$ cat config.mk
export PLATFORM = ihp-sg13g2
export DESIGN_NAME = exc_int_sequencer
export DESIGN_NICKNAME = d
export VERILOG_FILES = /design/src/rtl/exc_int_sequencer.sv
export SDC_FILE = /design/constraint.sdc
export NUM_CORES = 1
export LEC_CHECK = 0
export BUFFER_PORTS_ARGS = -buffer_cell sg13g2_buf_2
export CAP_MARGIN = 0
export CORE_MARGIN = 22
export CORE_UTILIZATION = 35
export CTS_BUF_LIST = sg13g2_buf_16
export DETAILED_ROUTE_END_ITERATION = 6
export GPL_TIMING_DRIVEN = 0
export PLACE_DENSITY = 0.64
export SYNTH_ARGS = -nofsm -noshare
export SYNTH_HDL_FRONTEND = slang
export SYNTH_SLANG_ARGS = --single-unit
$ cat constraint.sdc
create_clock -name clk -period 1.15 [get_ports clk]
set_input_delay 0.1725 -clock clk [delete_from_list [all_inputs] [get_ports clk]]
set_output_delay 0.1725 -clock clk [all_outputs]
set_load 0.05 [all_outputs]
$ cat src/rtl/exc_int_sequencer.sv
// Interrupt/exception sequencer between device IRQs, the M stage and CP0.
// Latches and masks requests, arbitrates, and drives entry/eret redirect sequences.
module exc_int_sequencer #(
  parameter logic [31:0] HANDLER_PC   = 32'h0000_4180,
  parameter logic [5:0]  EDGE_MASK    = 6'b000000,
  parameter int unsigned FLUSH_CYCLES = 2
) (
  input  logic        clk,
  input  logic        reset,
  input  logic [5:0]  dev_irq,
  input  logic [5:0]  pend_clr,
  input  logic [5:0]  sr_im,
  input  logic        sr_exl,
  input  logic        sr_ie,
  input  logic        m_valid,
  input  logic [31:0] m_pc,
  input  logic        m_exc,
  input  logic [4:0]  m_exc_code,
  input  logic        m_eret,
  input  logic [31:0] cp0_epc,
  output logic [5:0]  hwint,
  output logic        exl_set,
  output logic        exl_clr,
  output logic        epc_we,
  output logic [31:0] epc_val,
  output logic [4:0]  exc_code,
  output logic        flush,
  output logic        redirect,
  output logic [31:0] redirect_pc,
  output logic        busy
);

  typedef enum logic [1:0] {S_IDLE, S_ENTER, S_RETURN, S_HOLD} state_t;

  localparam logic [2:0] HOLD_INIT = 3'(FLUSH_CYCLES - 1);

  state_t      state, state_n;
  logic [5:0]  irq_q, irq_qq, edge_lat, pend;
  logic [2:0]  cnt;
  logic [31:0] epc_q, rpc_q;
  logic [4:0]  code_q;
  logic        int_ok, take_entry;

  // Edge bits come from the latch, level bits pass straight through.
  assign pend       = (edge_lat & EDGE_MASK) | (dev_irq & ~EDGE_MASK);
  assign int_ok     = (|(hwint & sr_im)) & sr_ie & ~sr_exl & m_valid;
  assign take_entry = m_exc | int_ok;

  always_ff @(posedge clk or negedge reset) begin
    if (!reset) begin
      irq_q    <= '0;
      irq_qq   <= '0;
      edge_lat <= '0;
      hwint    <= '0;
    end else begin
      irq_q    <= dev_irq;
      irq_qq   <= irq_q;
      // A new rising edge overrides a same-cycle software clear.
      edge_lat <= ((edge_lat & ~pend_clr) | (irq_q & ~irq_qq)) & EDGE_MASK;
      hwint    <= pend;
    end
  end

  always_ff @(posedge clk or negedge reset) begin
    if (!reset) begin
      state  <= S_IDLE;
      cnt    <= '0;
      epc_q  <= '0;
      rpc_q  <= '0;
      code_q <= '0;
    end else begin
      state <= state_n;
      if (state == S_IDLE) begin
        if (take_entry) begin
          epc_q  <= m_pc;
          code_q <= m_exc ? m_exc_code : '0;
          rpc_q  <= HANDLER_PC;
        end else if (m_eret) begin
          rpc_q  <= cp0_epc;
        end
      end
      if (state == S_ENTER || state == S_RETURN)
        cnt <= HOLD_INIT;
      else if (state == S_HOLD && cnt != '0)
        cnt <= cnt - 3'd1;
    end
  end

  always_comb begin
    state_n = state;
    unique case (state)
      S_IDLE: begin
        if (take_entry)  state_n = S_ENTER;
        else if (m_eret) state_n = S_RETURN;
      end
      S_ENTER:  state_n = S_HOLD;
      S_RETURN: state_n = S_HOLD;
      S_HOLD:   if (cnt == '0) state_n = S_IDLE;
      default:  state_n = S_IDLE;
    endcase
  end

  assign exl_set     = (state == S_ENTER);
  assign epc_we      = (state == S_ENTER);
  assign exl_clr     = (state == S_RETURN);
  assign busy        = (state != S_IDLE);
  assign flush       = busy;
  assign redirect    = busy;
  assign redirect_pc = rpc_q;
  assign epc_val     = epc_q;
  assign exc_code    = code_q;

endmodule

# After elaboration in Yosys (flattened, before gate mapping)
# Index checks and enable logic that the tools add are counted.
# totals
regBits	80
output_inout_bits	81
# classes
n_addsub	1
n_eq_ne	5
muxes	9
bitwise_logic	6
n_reduce_logical	13
# ops
op	n
$mux W32	2
$and A6 B6 Y6	1
$mux W2	3
$mux W3	2
$pmux W2 S3	1
$reduce_and A2 Y1	3
$reduce_bool A2 Y1	3
$reduce_or A6 Y1	1
$mux W5	1
$eq A2 B2 Y1 const B	2
$and A1 B1 Y1	3
$logic_not A3 Y1	1
$ne A3 B3 Y1 const B	1
$reduce_bool A3 Y1	1
$sub A3 B1 Y3 const B	1
$eq A2 B1 Y1 const B	1
$logic_not A2 Y1	1
$ne A2 B1 Y1 const B	1
$reduce_or A2 Y1	1
$logic_and A1 B1 Y1	1
$logic_or A1 B1 Y1	1
$not A1 Y1	1
$or A1 B1 Y1	1

# Logic depth before layout (Yosys ltp)
# Gate-level depths: netlist (run 1).
# logic_depth
depth_word	8
ltp_mapped	7
depth_no_buf	5

# Worst setup path after synthesis (run 1)
# Ideal clock, no wire load.
# synth_timing
path_kind	reg-to-reg
start	register hwint[5]
end	register epc_q[10] (netlist: epc_val[10])
t_arrival_ns	1.014
t_required_ns	1.027
slack_ns	0.013
path_stages_with_launch	7
n_path_buf	2
synth_period_minus_slack_ns	1.137
path_cell_list	dfrbpq_1 > a22oi_1 > nand4_1 > nand2_1 > buf_4 > buf_8 > mux2_1
# synth_via
elab_chain_cells	7
# synth_lines
element	line_no	rtl
start: declaration	21	output logic [5:0] hwint,
start signal: assignment	60	hwint <= pend;
$and A6 B6 Y6	46	assign int_ok = (|(hwint & sr_im)) & sr_ie & ~sr_exl & m_valid;
$reduce_or A6 Y1	46	
$and A1 B1 Y1 (3 in a row)	46	
$or A1 B1 Y1	47	assign take_entry = m_exc | int_ok;
$reduce_and A2 Y1 (no line)	n/a	
end signal: assignment	75	epc_q <= m_pc;
end: declaration	40	logic [31:0] epc_q, rpc_q;
# Every way passes these cells.
# A chain may end at the register's enable or synchronous reset.

# Final worst setup path (run 1)
# layout_timing
start	register hwint[1]
end	register epc_q[28] (netlist: epc_val[28])
# Same word-level chain as after synthesis.

==> results.sh, run 1 <==
export IMPL_overall_die_width_microns=175
export IMPL_port_buffer_count=168
export IMPL_synth_seq_area_share_pct=65.5
export IMPL_synthesis_area_sq_mm=0.00599
export IMPL_holdCritPathClass="input port to register"
export IMPL_antenna_found_initial=0
export IMPL_slew_headroom_pct=90.8
export IMPL_netlist_cell_type_count=24
export IMPL_max_cap_violations=0
export IMPL_critical_path_data_arrival_time_ns=1.32
export IMPL_pre_cts_slack_ns=-0.582
export IMPL_type_of_the_worst_setup_path="register to register"
export IMPL_critPathRequiredTime_ns=1.24
export IMPL_setup_reg_to_reg_worst_slack_ns=-0.08
export IMPL_placementRows=34
export IMPL_grt_setup_unrepaired="yes"
export IMPL_grt_first_pass_wirelength_mm=22.9
export IMPL_synth_fp_nets=371
export IMPL_detail_route_wl_per_cell_microns=29.3
export IMPL_setup_viol=55
export IMPL_antenna_diode_count=0
export IMPL_fin_total_pwr_mw=13.4
export IMPL_max_clock_freq_mhz=813
export IMPL_yosysMostFrequentCell="dfrbpq_1"
export IMPL_timing_critical_path_from_type="register"
export IMPL_final_util_pct=54.9
export IMPL_finalCriticalPeriod_ns=1.23
export IMPL_synth_cells_most_frequent="dfrbpq_1 (80), o21ai_1 (62), inv_1 (39)"
export IMPL_crit_reg2reg_launch="hwint[1]"
export IMPL_r2r_worst_path_cells=8
export IMPL_timing_hold_worst_endpoint="hwint[5]"
export IMPL_syn_area_per_cell_sq_um=21.6
export IMPL_timing_max_transition_violations_final=0
export IMPL_netlist_top_cells_area="dfrbpq_1 (65%), mux2_1 (9.7%), o21ai_1 (9.4%), inv_1 (3.5%), buf_8 (1.6%)"
export IMPL_tap_cells=0
export IMPL_syn_to_final_growth_pct=53.9
export IMPL_final_worst_path_setup_slack_ns=-0.0797
export IMPL_number_of_global_route_vias_before_repair=3082
export IMPL_die_area_sq_mm=0.0306
export IMPL_leakage_power_nw=559
export IMPL_ys_seq_elements=80
export IMPL_detail_route_drc_violations=0
export IMPL_critical_path_reg2reg_endpoint="epc_val[28]"
export IMPL_drt_pre_antenna_iters=4
export IMPL_worst_pin_slew_ns=0.231
export IMPL_synth_main_ff_cell="dfrbpq_1"
export IMPL_timing_final_crit_share_pct=107
export IMPL_clock_tree_from_tritoncts="done"
export IMPL_netlist_top_cell_by_area="dfrbpq_1"
export IMPL_sequential_cell_area_in_the_final_layout_sq_mm=0.00392
export IMPL_cts_clk_slew_worst_paths_ns=0.02
export IMPL_core_area_sq_mm=0.0168
export IMPL_pins_over_their_fanout_limit=1
export IMPL_detail_route_wirelength_metal2_mm=8.24
export IMPL_antenna_left=0
export IMPL_finish_net_count=627
export IMPL_peakVddDrop_mv=11.8
export IMPL_drt_iter0_markers=165
export IMPL_cp_end_kind="register"
export IMPL_num_vias=2839
export IMPL_cts_sinks=80
export IMPL_finalWirelength_mm=15.6
export IMPL_gp_congestion=0.588
export IMPL_detail_route_vias_per_cell=5.35
export IMPL_metal3_length_mm=7.11
export IMPL_h_tree_levels=4
export IMPL_drive_above_1_share_pct=42.9
export IMPL_clock_tree_root_buffer_cell="buf_16"
export IMPL_hold_buffers=0
export IMPL_clk_latency_ns=0.21
export IMPL_timing_hold_worst_start="dev_irq[5]"
export IMPL_syn_inst=277
export IMPL_cellPowerDensity_mw_per_mm2=1450
export IMPL_num_fill_cells=888
export IMPL_floorplan_die_height_microns=175
export IMPL_grt_util_all_layers_pct=6.97
export IMPL_netlist_area_leader_share_pct=65.5
export IMPL_violations="max-fanout violations, negative setup slack"
export IMPL_status="finished with violations"
export IMPL_path_max_fanout=8
export IMPL_report_final_hold_viol_count=0
export IMPL_overflow=0
export IMPL_detailroute_wirelength_metal4_microns=225
export IMPL_dp_hpwl_mm=12.5
export IMPL_grt_start_max_net_pins=17
export IMPL_number_of_cells_traversed_by_the_worst_hold_path=1
export IMPL_numCtsBuffers=17
export IMPL_floorplan_initialDensity_pct=35.7
export IMPL_synth_warning_count=1
export IMPL_multiInputGateArea_sq_mm=0.00163
export IMPL_num_io_pins=175
export IMPL_cts_path_max_buffers=2
export IMPL_clock_skew_final_ns=0.00475
[routing by layer]
layer   up-vias  GRT usage (%)  share of wire (%)
Metal1     1504              -                  -
Metal2     1296           17.0                 53
Metal3       39           11.3                 46
Metal5        -              0                  0
Metal4        0          0.178                1.4
[timing repair]
action                                  in CTS  in global routing
setup buffers                               44                 13
gates resized for setup                     47                 18
endpoints found under the setup margin      69                 61
endpoints found under the hold margin        0                  0
pin swaps                                   12                 15
[power breakdown]
group / internal [mW] / switching (mW)
clock: 2.13 / 0.866
combinational: 1.52 / 3.01
sequential: 5.45 / 0.385
total: 9.10 / 4.26
[logic make-up after synthesis]
group | after synthesis | synth area share, %
compound gates | 81 | 13.0
flops | 80 | 65.5
buf+inv | 58 | 7.52
mux | 32 | 9.70
simple gates | 26 | 4.30
[area by class of cell]
type	instances	share of cell area [%]
Timing Repair Buffer	241	25.5
Clock buffer	17	8.37
Inverter	40	2.42
Sequential cell	80	42.6
Multi-Input combinational cell	139	17.7
Buffer	14	3.35
[critical path, stage by stage (launching register included)]
cell and delay [ns]:
dfrbpq_1 0.17, a22oi_1 0.17, buf_1 0.12, nand4_1 0.14, nand2_2 0.10, buf_16 0.10, buf_8 0.07, buf_16 0.07
mux2_1 0.16
[per-stage QoR]
| stage | TNS [ns] | instances | hold slack, ns | instance area (sq um) |
|---|---|---|---|---|
| global route | -8.70 | 531 | 0.0209 | 9210 |
| CTS | -0.0231 | 526 | 0.0392 | 9110 |
| detailed placement | -23.52 | 474 | 0.264 | 7720 |
| global placement | -20.30 | 445 | 0.264 | 7510 |
| finish | -2.27 | 531 | 0.0472 | 9210 |
| floorplan | 0 | 277 | 0.205 | 5990 |
[flip-flops by register name (all words and copies together), names as in the netlist]
| register | flops |
|---|---|
| hwint | 6 |
| epc_val | 32 |
| exc_code | 5 |
| state | 2 |
| cnt | 3 |
| redirect_pc | 32 |
[worst max path at each step]
stage | start | endpoint | slack [ns] | cells after the start
6_report | hwint[1] | epc_val[28] | -0.08 | 8
5_1_grt | hwint[1] | epc_val[11] | -0.18 | 8
4_1_cts | hwint[3] | redirect_pc[22] | -0.02 | 8
3_5_place_dp | m_exc | epc_val[11] | -0.58 | 10
3_3_place_gp | reset | epc_val[29] | -0.26 | 1
2_1_floorplan | hwint[5] | epc_val[10] | 0.01 | 6
[cell usage in the layout, fill, tap and decap left out, drive strengths merged]
cell    instances
a22oi           8
nand4           1
nand2           4
a21oi           4
and3            6
nor2b           4
nand3           1
mux2           32
inv            40
or2             1
and4            1
and2            3
buf           272
dfrbpq         80
a21o            7
nand3b          1
o21ai          62
nor2            4
Power figures use the tool's default switching activity.
==> run 2, diff against run 1 <==
Settings changed: PLACE_DENSITY 0.64 to 0.63.
==> run 2 against run 1 <==
  * The flow still finishes with violations (max-fanout violations, negative setup slack)
  * Count of clock-buffer cells in the layout stayed put
  * Combinational power fell by 1%
  * Clock power hardly changed
  * Critical path depth stayed put
  * Clock skew is 0.0017 ns lower
  * Critical path type unchanged
  * Cell area is 0.55% lower
  * Non-clock buffer count is 12 lower
  * Largest power group unchanged
  * Register-to-register slack improved by 0.07 ns
  * Highest routed layer unchanged
  * Worst setup slack better by 0.066 ns
==> results.sh, run 2 (synthesis results as in run 1) <==
export IMPL_clock_skew_final_ns=0.00304
export IMPL_holdCritPathClass="input port to register"
export IMPL_cts_path_max_buffers=2
export IMPL_port_buffer_count=168
export IMPL_floorplan_initialDensity_pct=35.7
export IMPL_critical_path_cell_count=8
export IMPL_grt_util_all_layers_pct=6.88
export IMPL_post_route_cell_area_sq_mm=0.00916
export IMPL_power_share_switching_pct=31.8
export IMPL_critical_path_data_arrival_time_ns=1.24
export IMPL_final_cell_mix="buf_2 (174), dfrbpq_1 (78), o21ai_1 (62)"
export IMPL_peakVddDrop_mv=21.8
export IMPL_final_setup_tns_ns=-0.0803
export IMPL_final_worst_path_setup_slack_ns=-0.0137
export IMPL_crit_reg2reg_launch="hwint[4]"
export IMPL_core_area_sq_mm=0.0168
export IMPL_timing_critical_path_from_type="register"
export IMPL_net_switching_power_mw=4.24
export IMPL_crit_path_top_delay_cell="dfrbpq_1"
export IMPL_timing_final_crit_share_pct=101
export IMPL_cellPowerDensity_mw_per_mm2=1460
export IMPL_finalWirelength_mm=15.6
export IMPL_drive_above_1_share_pct=43.0
export IMPL_h_tree_levels=4
export IMPL_largest_delay_contributor_family_on_the_critical_path="compound AO/OA/AOI/OAI gates"
export IMPL_pre_cts_slack_ns=-0.569
export IMPL_comb_power_share_pct=33.6
export IMPL_num_io_pins=175
export IMPL_path_cells="a22oi_1, buf_1, nand3_1, a21o_1, buf_8, buf_16, buf_16, o21ai_1"
export IMPL_clk_latency_ns=0.21
export IMPL_internal_power_mw=9.10
export IMPL_setup_reg_to_reg_worst_slack_ns=-0.01
export IMPL_grt_first_pass_wirelength_mm=22.8
export IMPL_leakage_power_nw=558
export IMPL_number_of_global_route_vias_before_repair=2995
export IMPL_clock_tree_from_tritoncts="done"
export IMPL_finalCriticalPeriod_ns=1.16
export IMPL_tap_cells=0
export IMPL_cp_startpoint="hwint[4]"
export IMPL_grt_setup_unrepaired="yes"
export IMPL_path_buf_inv=4
export IMPL_crit_path_end="redirect_pc[25]"
export IMPL_pwr_share_clk_pct=22.6
export IMPL_worst_pin_slew_ns=0.246
export IMPL_detail_route_drc_violations=0
export IMPL_gp_congestion=0.591
export IMPL_path_max_fanout=8
export IMPL_drt_pre_antenna_iters=4
export IMPL_pins_over_their_fanout_limit=1
export IMPL_cts_sinks=80
export IMPL_timing_max_transition_violations_final=0
export IMPL_final_common_cell="buf_2"
export IMPL_r2r_worst_path_cells=8
export IMPL_cts_clk_slew_worst_paths_ns=0.02
export IMPL_grt_start_max_net_pins=17
export IMPL_finish_net_count=615
export IMPL_critPathMaxStageDelay_ns=0.18
export IMPL_setup_viol=15
export IMPL_seqPwrFrac_pct=43.8
export IMPL_cp_end_kind="register"
export IMPL_clock_tree_root_buffer_cell="buf_16"
export IMPL_critical_path_reg2reg_endpoint="redirect_pc[25]"
export IMPL_dpl_cell_area_sq_mm=0.00772
export IMPL_antenna_diode_count=0
export IMPL_status="finished with violations"
export IMPL_report_final_hold_viol_count=0
export IMPL_type_of_the_worst_setup_path="register to register"
export IMPL_die_area_sq_mm=0.0306
export IMPL_placementRows=34
export IMPL_critical_path_top_cell_by_count="buf_16"
export IMPL_dp_hpwl_mm=12.4
export IMPL_detail_route_wl_per_cell_microns=30.1
export IMPL_floorplan_die_height_microns=175
export IMPL_drt_iter0_markers=125
export IMPL_num_vias=2759
export IMPL_critPathRequiredTime_ns=1.23
export IMPL_slew_headroom_pct=90.2
export IMPL_antenna_left=0
export IMPL_numCtsBuffers=17
export IMPL_overall_die_width_microns=175
export IMPL_violations="max-fanout violations, negative setup slack"
export IMPL_max_cap_violations=0
export IMPL_max_clock_freq_mhz=859
export IMPL_overflow=0
export IMPL_detail_route_vias_per_cell=5.32
export IMPL_antenna_found_initial=0
export IMPL_syn_to_final_growth_pct=53.0
==> run 2: cell type report <==
class	instances	area (sq um)
fill	915	7620
sequential	80	3920
timing repair buffer	229	2300
multi-input combinational	139	1630
clock buffer	17	771
buffer	14	318
inverter	40	223
==> run 2: how the worst min path moves through the flow <==
stage                     startpoint       end  slack, ns  cells after the start
after floorplan           dev_irq[0]  hwint[0]       0.20                      0
after global placement    dev_irq[3]  hwint[3]       0.26                      1
after detailed placement  dev_irq[2]  hwint[2]       0.26                      1
after CTS                 dev_irq[2]  hwint[2]       0.04                      1
after global routing      dev_irq[1]  hwint[1]       0.03                      1
final                     dev_irq[2]  hwint[2]       0.05                      1
==> run 2: timing repair <==
| item | in CTS | in global routing |
|---|---|---|
| gates resized for setup | 40 | 27 |
| setup buffers | 23 | 18 |
| gates cloned | 0 | 0 |
| setup endpoints to repair | 69 | 54 |
| hold buffers | 0 | 0 |
| pin swaps | 12 | 19 |
| endpoints found under the hold margin | 0 | 0 |
==> run 2: per-stage QoR <==
step | instances | hold WS (ns) | util, % | power (mW)
3_5_place_dp | 474 | 0.264 | 46.0 | 10.2
6_report | 519 | 0.0528 | 54.6 | 13.3
4_1_cts | 509 | 0.0364 | 53.0 | 13.4
5_1_grt | 519 | 0.0333 | 54.6 | 13.8
2_1_floorplan | 277 | 0.205 | - | 8.71
3_3_place_gp | 445 | 0.264 | 44.8 | 10.1
==> run 2: routing by layer <==
metal	wire, microns	up-vias	global-route usage, %
Metal5	0	-	0
Metal4	141	0	0.0892
Metal3	7100	22	11.3
Metal2	8390	1249	16.8
Metal1	-	1488	-
==> run 2: power groups by stage <==
| stage | clock, mW | combinational (mW) | sequential [mW] |
|---|---|---|---|
| after global routing | 3.16 | 4.74 | 5.95 |
| final | 3.01 | 4.48 | 5.85 |
| after floorplan | 0 | 0.993 | 7.72 |
| after detailed placement | 0 | 4.32 | 5.87 |
| after global placement | 0 | 4.25 | 5.84 |
| after CTS | 3.07 | 4.44 | 5.86 |
==> run 3, diff against run 2 <==
--- a/constraint.sdc
+++ b/constraint.sdc
@@ -3,2 +3,2 @@
 set_output_delay 0.1725 -clock clk [all_outputs]
-set_load 0.05 [all_outputs]
+set_load 0.1 [all_outputs]
==> run 3 against run 2 <==
  * The flow still finishes with violations (max-fanout violations, negative setup slack)
  * Cell count rose by 4.2%
  * Clock skew is 0.0059 ns higher
  * Via count rose by 3.6%
  * Sequential share of layout area down 1.4 points
  * Largest power group is now combinational logic
  * Highest routed layer unchanged
==> results.sh, run 3 (synthesis results as in run 1) <==
export IMPL_final_setup_tns_ns=-2.41
export IMPL_detail_route_wirelength_metal2_mm=8.62
export IMPL_critical_path_data_arrival_time_ns=1.35
export IMPL_detail_route_vias_per_cell=5.28
export IMPL_num_fill_cells=883
export IMPL_port_buffer_count=168
export IMPL_type_of_the_worst_setup_path="register to register"
export IMPL_metal3_length_mm=7.27
export IMPL_timing_final_crit_share_pct=109
export IMPL_pins_over_their_fanout_limit=1
export IMPL_antenna_left=0
export IMPL_max_cap_violations=0
export IMPL_path_buf_inv=8
export IMPL_numCtsBuffers=17
export IMPL_largest_delay_contributor_family_on_the_critical_path="buffers and inverters"
export IMPL_syn_to_final_growth_pct=58.5
export IMPL_critical_path_reg2reg_endpoint="state[1]"
export IMPL_critPathRequiredTime_ns=1.24
export IMPL_whs_ns=0.0509
export IMPL_path_cells="a22oi_1, buf_1, buf_1, buf_1, buf_1, buf_1, buf_1, buf_1, buf_1, and3_1, o21ai_1, a21oi_1"
export IMPL_overall_die_width_microns=175
export IMPL_antenna_found_initial=0
export IMPL_critical_path_cell_count=12
export IMPL_num_io_pins=175
export IMPL_num_vias=2859
export IMPL_final_cell_mix="buf_2 (181), dfrbpq_1 (72), o21ai_1 (62)"
export IMPL_h_tree_levels=4
export IMPL_overflow=0
export IMPL_setup_viol=54
export IMPL_detailroute_wirelength_metal4_microns=207
export IMPL_die_area_sq_mm=0.0306
export IMPL_tap_cells=0
export IMPL_grt_util_all_layers_pct=7.04
export IMPL_path_max_fanout=3
export IMPL_peakVddDrop_mv=21.4
export IMPL_cts_path_max_buffers=2
export IMPL_critical_path_top_cell_by_count="buf_1"
export IMPL_detail_route_drc_violations=0
export IMPL_holdCritPathClass="input port to register"
export IMPL_setup_reg_to_reg_worst_slack_ns=-0.11
export IMPL_drt_pre_antenna_iters=4
export IMPL_layout_cells_non_filler=541
export IMPL_finalCriticalPeriod_ns=1.26
export IMPL_finish_net_count=622
export IMPL_timing_max_transition_violations_final=0
export IMPL_gp_congestion=0.581
export IMPL_violations="max-fanout violations, negative setup slack"
export IMPL_grt_setup_unrepaired="yes"
export IMPL_clk_latency_ns=0.22
export IMPL_drt_iter0_markers=102
export IMPL_cp_startpoint="hwint[1]"
export IMPL_critPathMaxStageDelay_ns=0.18
export IMPL_detail_route_wl_per_cell_microns=29.8
export IMPL_antenna_diode_count=0
export IMPL_leakage_power_nw=546
export IMPL_slew_headroom_pct=90.2
export IMPL_crit_path_top_delay_cell="dfrbpq_2"
export IMPL_crit_reg2reg_launch="hwint[1]"
export IMPL_final_common_cell="buf_2"
export IMPL_placementRows=34
export IMPL_clock_tree_root_buffer_cell="buf_16"
export IMPL_dp_hpwl_mm=12.3
export IMPL_cts_sinks=80
export IMPL_finalWirelength_mm=16.1
export IMPL_cts_clk_slew_worst_paths_ns=0.02
export IMPL_grt_first_pass_wirelength_mm=23.2
export IMPL_clock_tree_from_tritoncts="done"
export IMPL_r2r_worst_path_cells=12
export IMPL_final_worst_path_setup_slack_ns=-0.107
export IMPL_number_of_cells_traversed_by_the_worst_hold_path=1
export IMPL_report_final_hold_viol_count=0
export IMPL_cp_end_kind="register"
export IMPL_status="finished with violations"
export IMPL_timing_critical_path_from_type="register"
export IMPL_grt_start_max_net_pins=17
export IMPL_dp_cells=473
export IMPL_floorplan_initialDensity_pct=35.7
export IMPL_max_clock_freq_mhz=796
export IMPL_final_util_pct=56.6
export IMPL_cellPowerDensity_mw_per_mm2=1670
export IMPL_drive_above_1_share_pct=44.9
export IMPL_number_of_global_route_vias_before_repair=3140
export IMPL_floorplan_die_height_microns=175
export IMPL_core_area_sq_mm=0.0168
export IMPL_worst_pin_slew_ns=0.246
export IMPL_crit_path_end="state[1]"
export IMPL_clock_skew_final_ns=0.00896
export IMPL_fin_total_pwr_mw=15.8
-- run 3: cell count changes in the layout (fill, tap and decap cells not counted), sizes merged --
cell / change
inv: +15
buf: +7
-- run 3: metrics by stage --
stage / instance area, sq um / worst slack (ns)
floorplan: 6000 / -0.0507
CTS: 9020 / -0.0303
global route: 9490 / -0.216
global placement: 7530 / -0.277
detailed placement: 7730 / -0.564
finish: 9490 / -0.107
-- run 3: metal layers --
metal   track usage [%]  vias up  share of wire [%]
Metal3             11.5       28                 45
Metal4                0        0                1.3
Metal2             17.3     1311                 54
Metal5                0        -                  0
Metal1                -     1520                  -
-- run 3: how the worst min path moves through the flow --
stage / end / from / slack [ns]
3_3_place_gp: hwint[2] / dev_irq[2] / 0.26
6_report: hwint[2] / dev_irq[2] / 0.05
3_5_place_dp: hwint[2] / dev_irq[2] / 0.26
2_1_floorplan: hwint[0] / dev_irq[0] / 0.20
4_1_cts: hwint[1] / dev_irq[1] / 0.04
5_1_grt: hwint[1] / dev_irq[1] / 0.03
-- run 3: worst reg2reg max path: cells and delay by family (launching register included) --
kind	cells	stage delay, ns
buffers and inverters	8	0.61
AO/OA/AOI/OAI	3	0.25
flip-flops	1	0.18
AND/OR/NAND/NOR	1	0.12
-- run 3: layout make-up --
type	instances	area [sq um]	area share, %
Buffer	14	323	3.40
Clock buffer	17	771	8.13
Clock inverter	15	81.6	0.860
Inverter	40	223	2.35
Multi-Input combinational cell	139	1640	17.2
Sequential cell	80	3930	41.5
Timing Repair Buffer	236	2520	26.6
-- run 3: timing repair --
| item | in CTS | in global routing |
|---|---|---|
| setup buffers | 27 | 17 |
| pin swaps | 9 | 16 |
| gates resized for setup | 41 | 40 |
| setup endpoints to repair | 70 | 55 |
| hold buffers | 0 | 0 |
-- run 3: report_power, final --
| group | switching, mW | total (mW) | internal, mW |
|---|---|---|---|
| Sequential | 0.399 | 5.86 | 5.46 |
| Combinational | 5.23 | 6.86 | 1.63 |
| Clock | 0.949 | 3.12 | 2.17 |
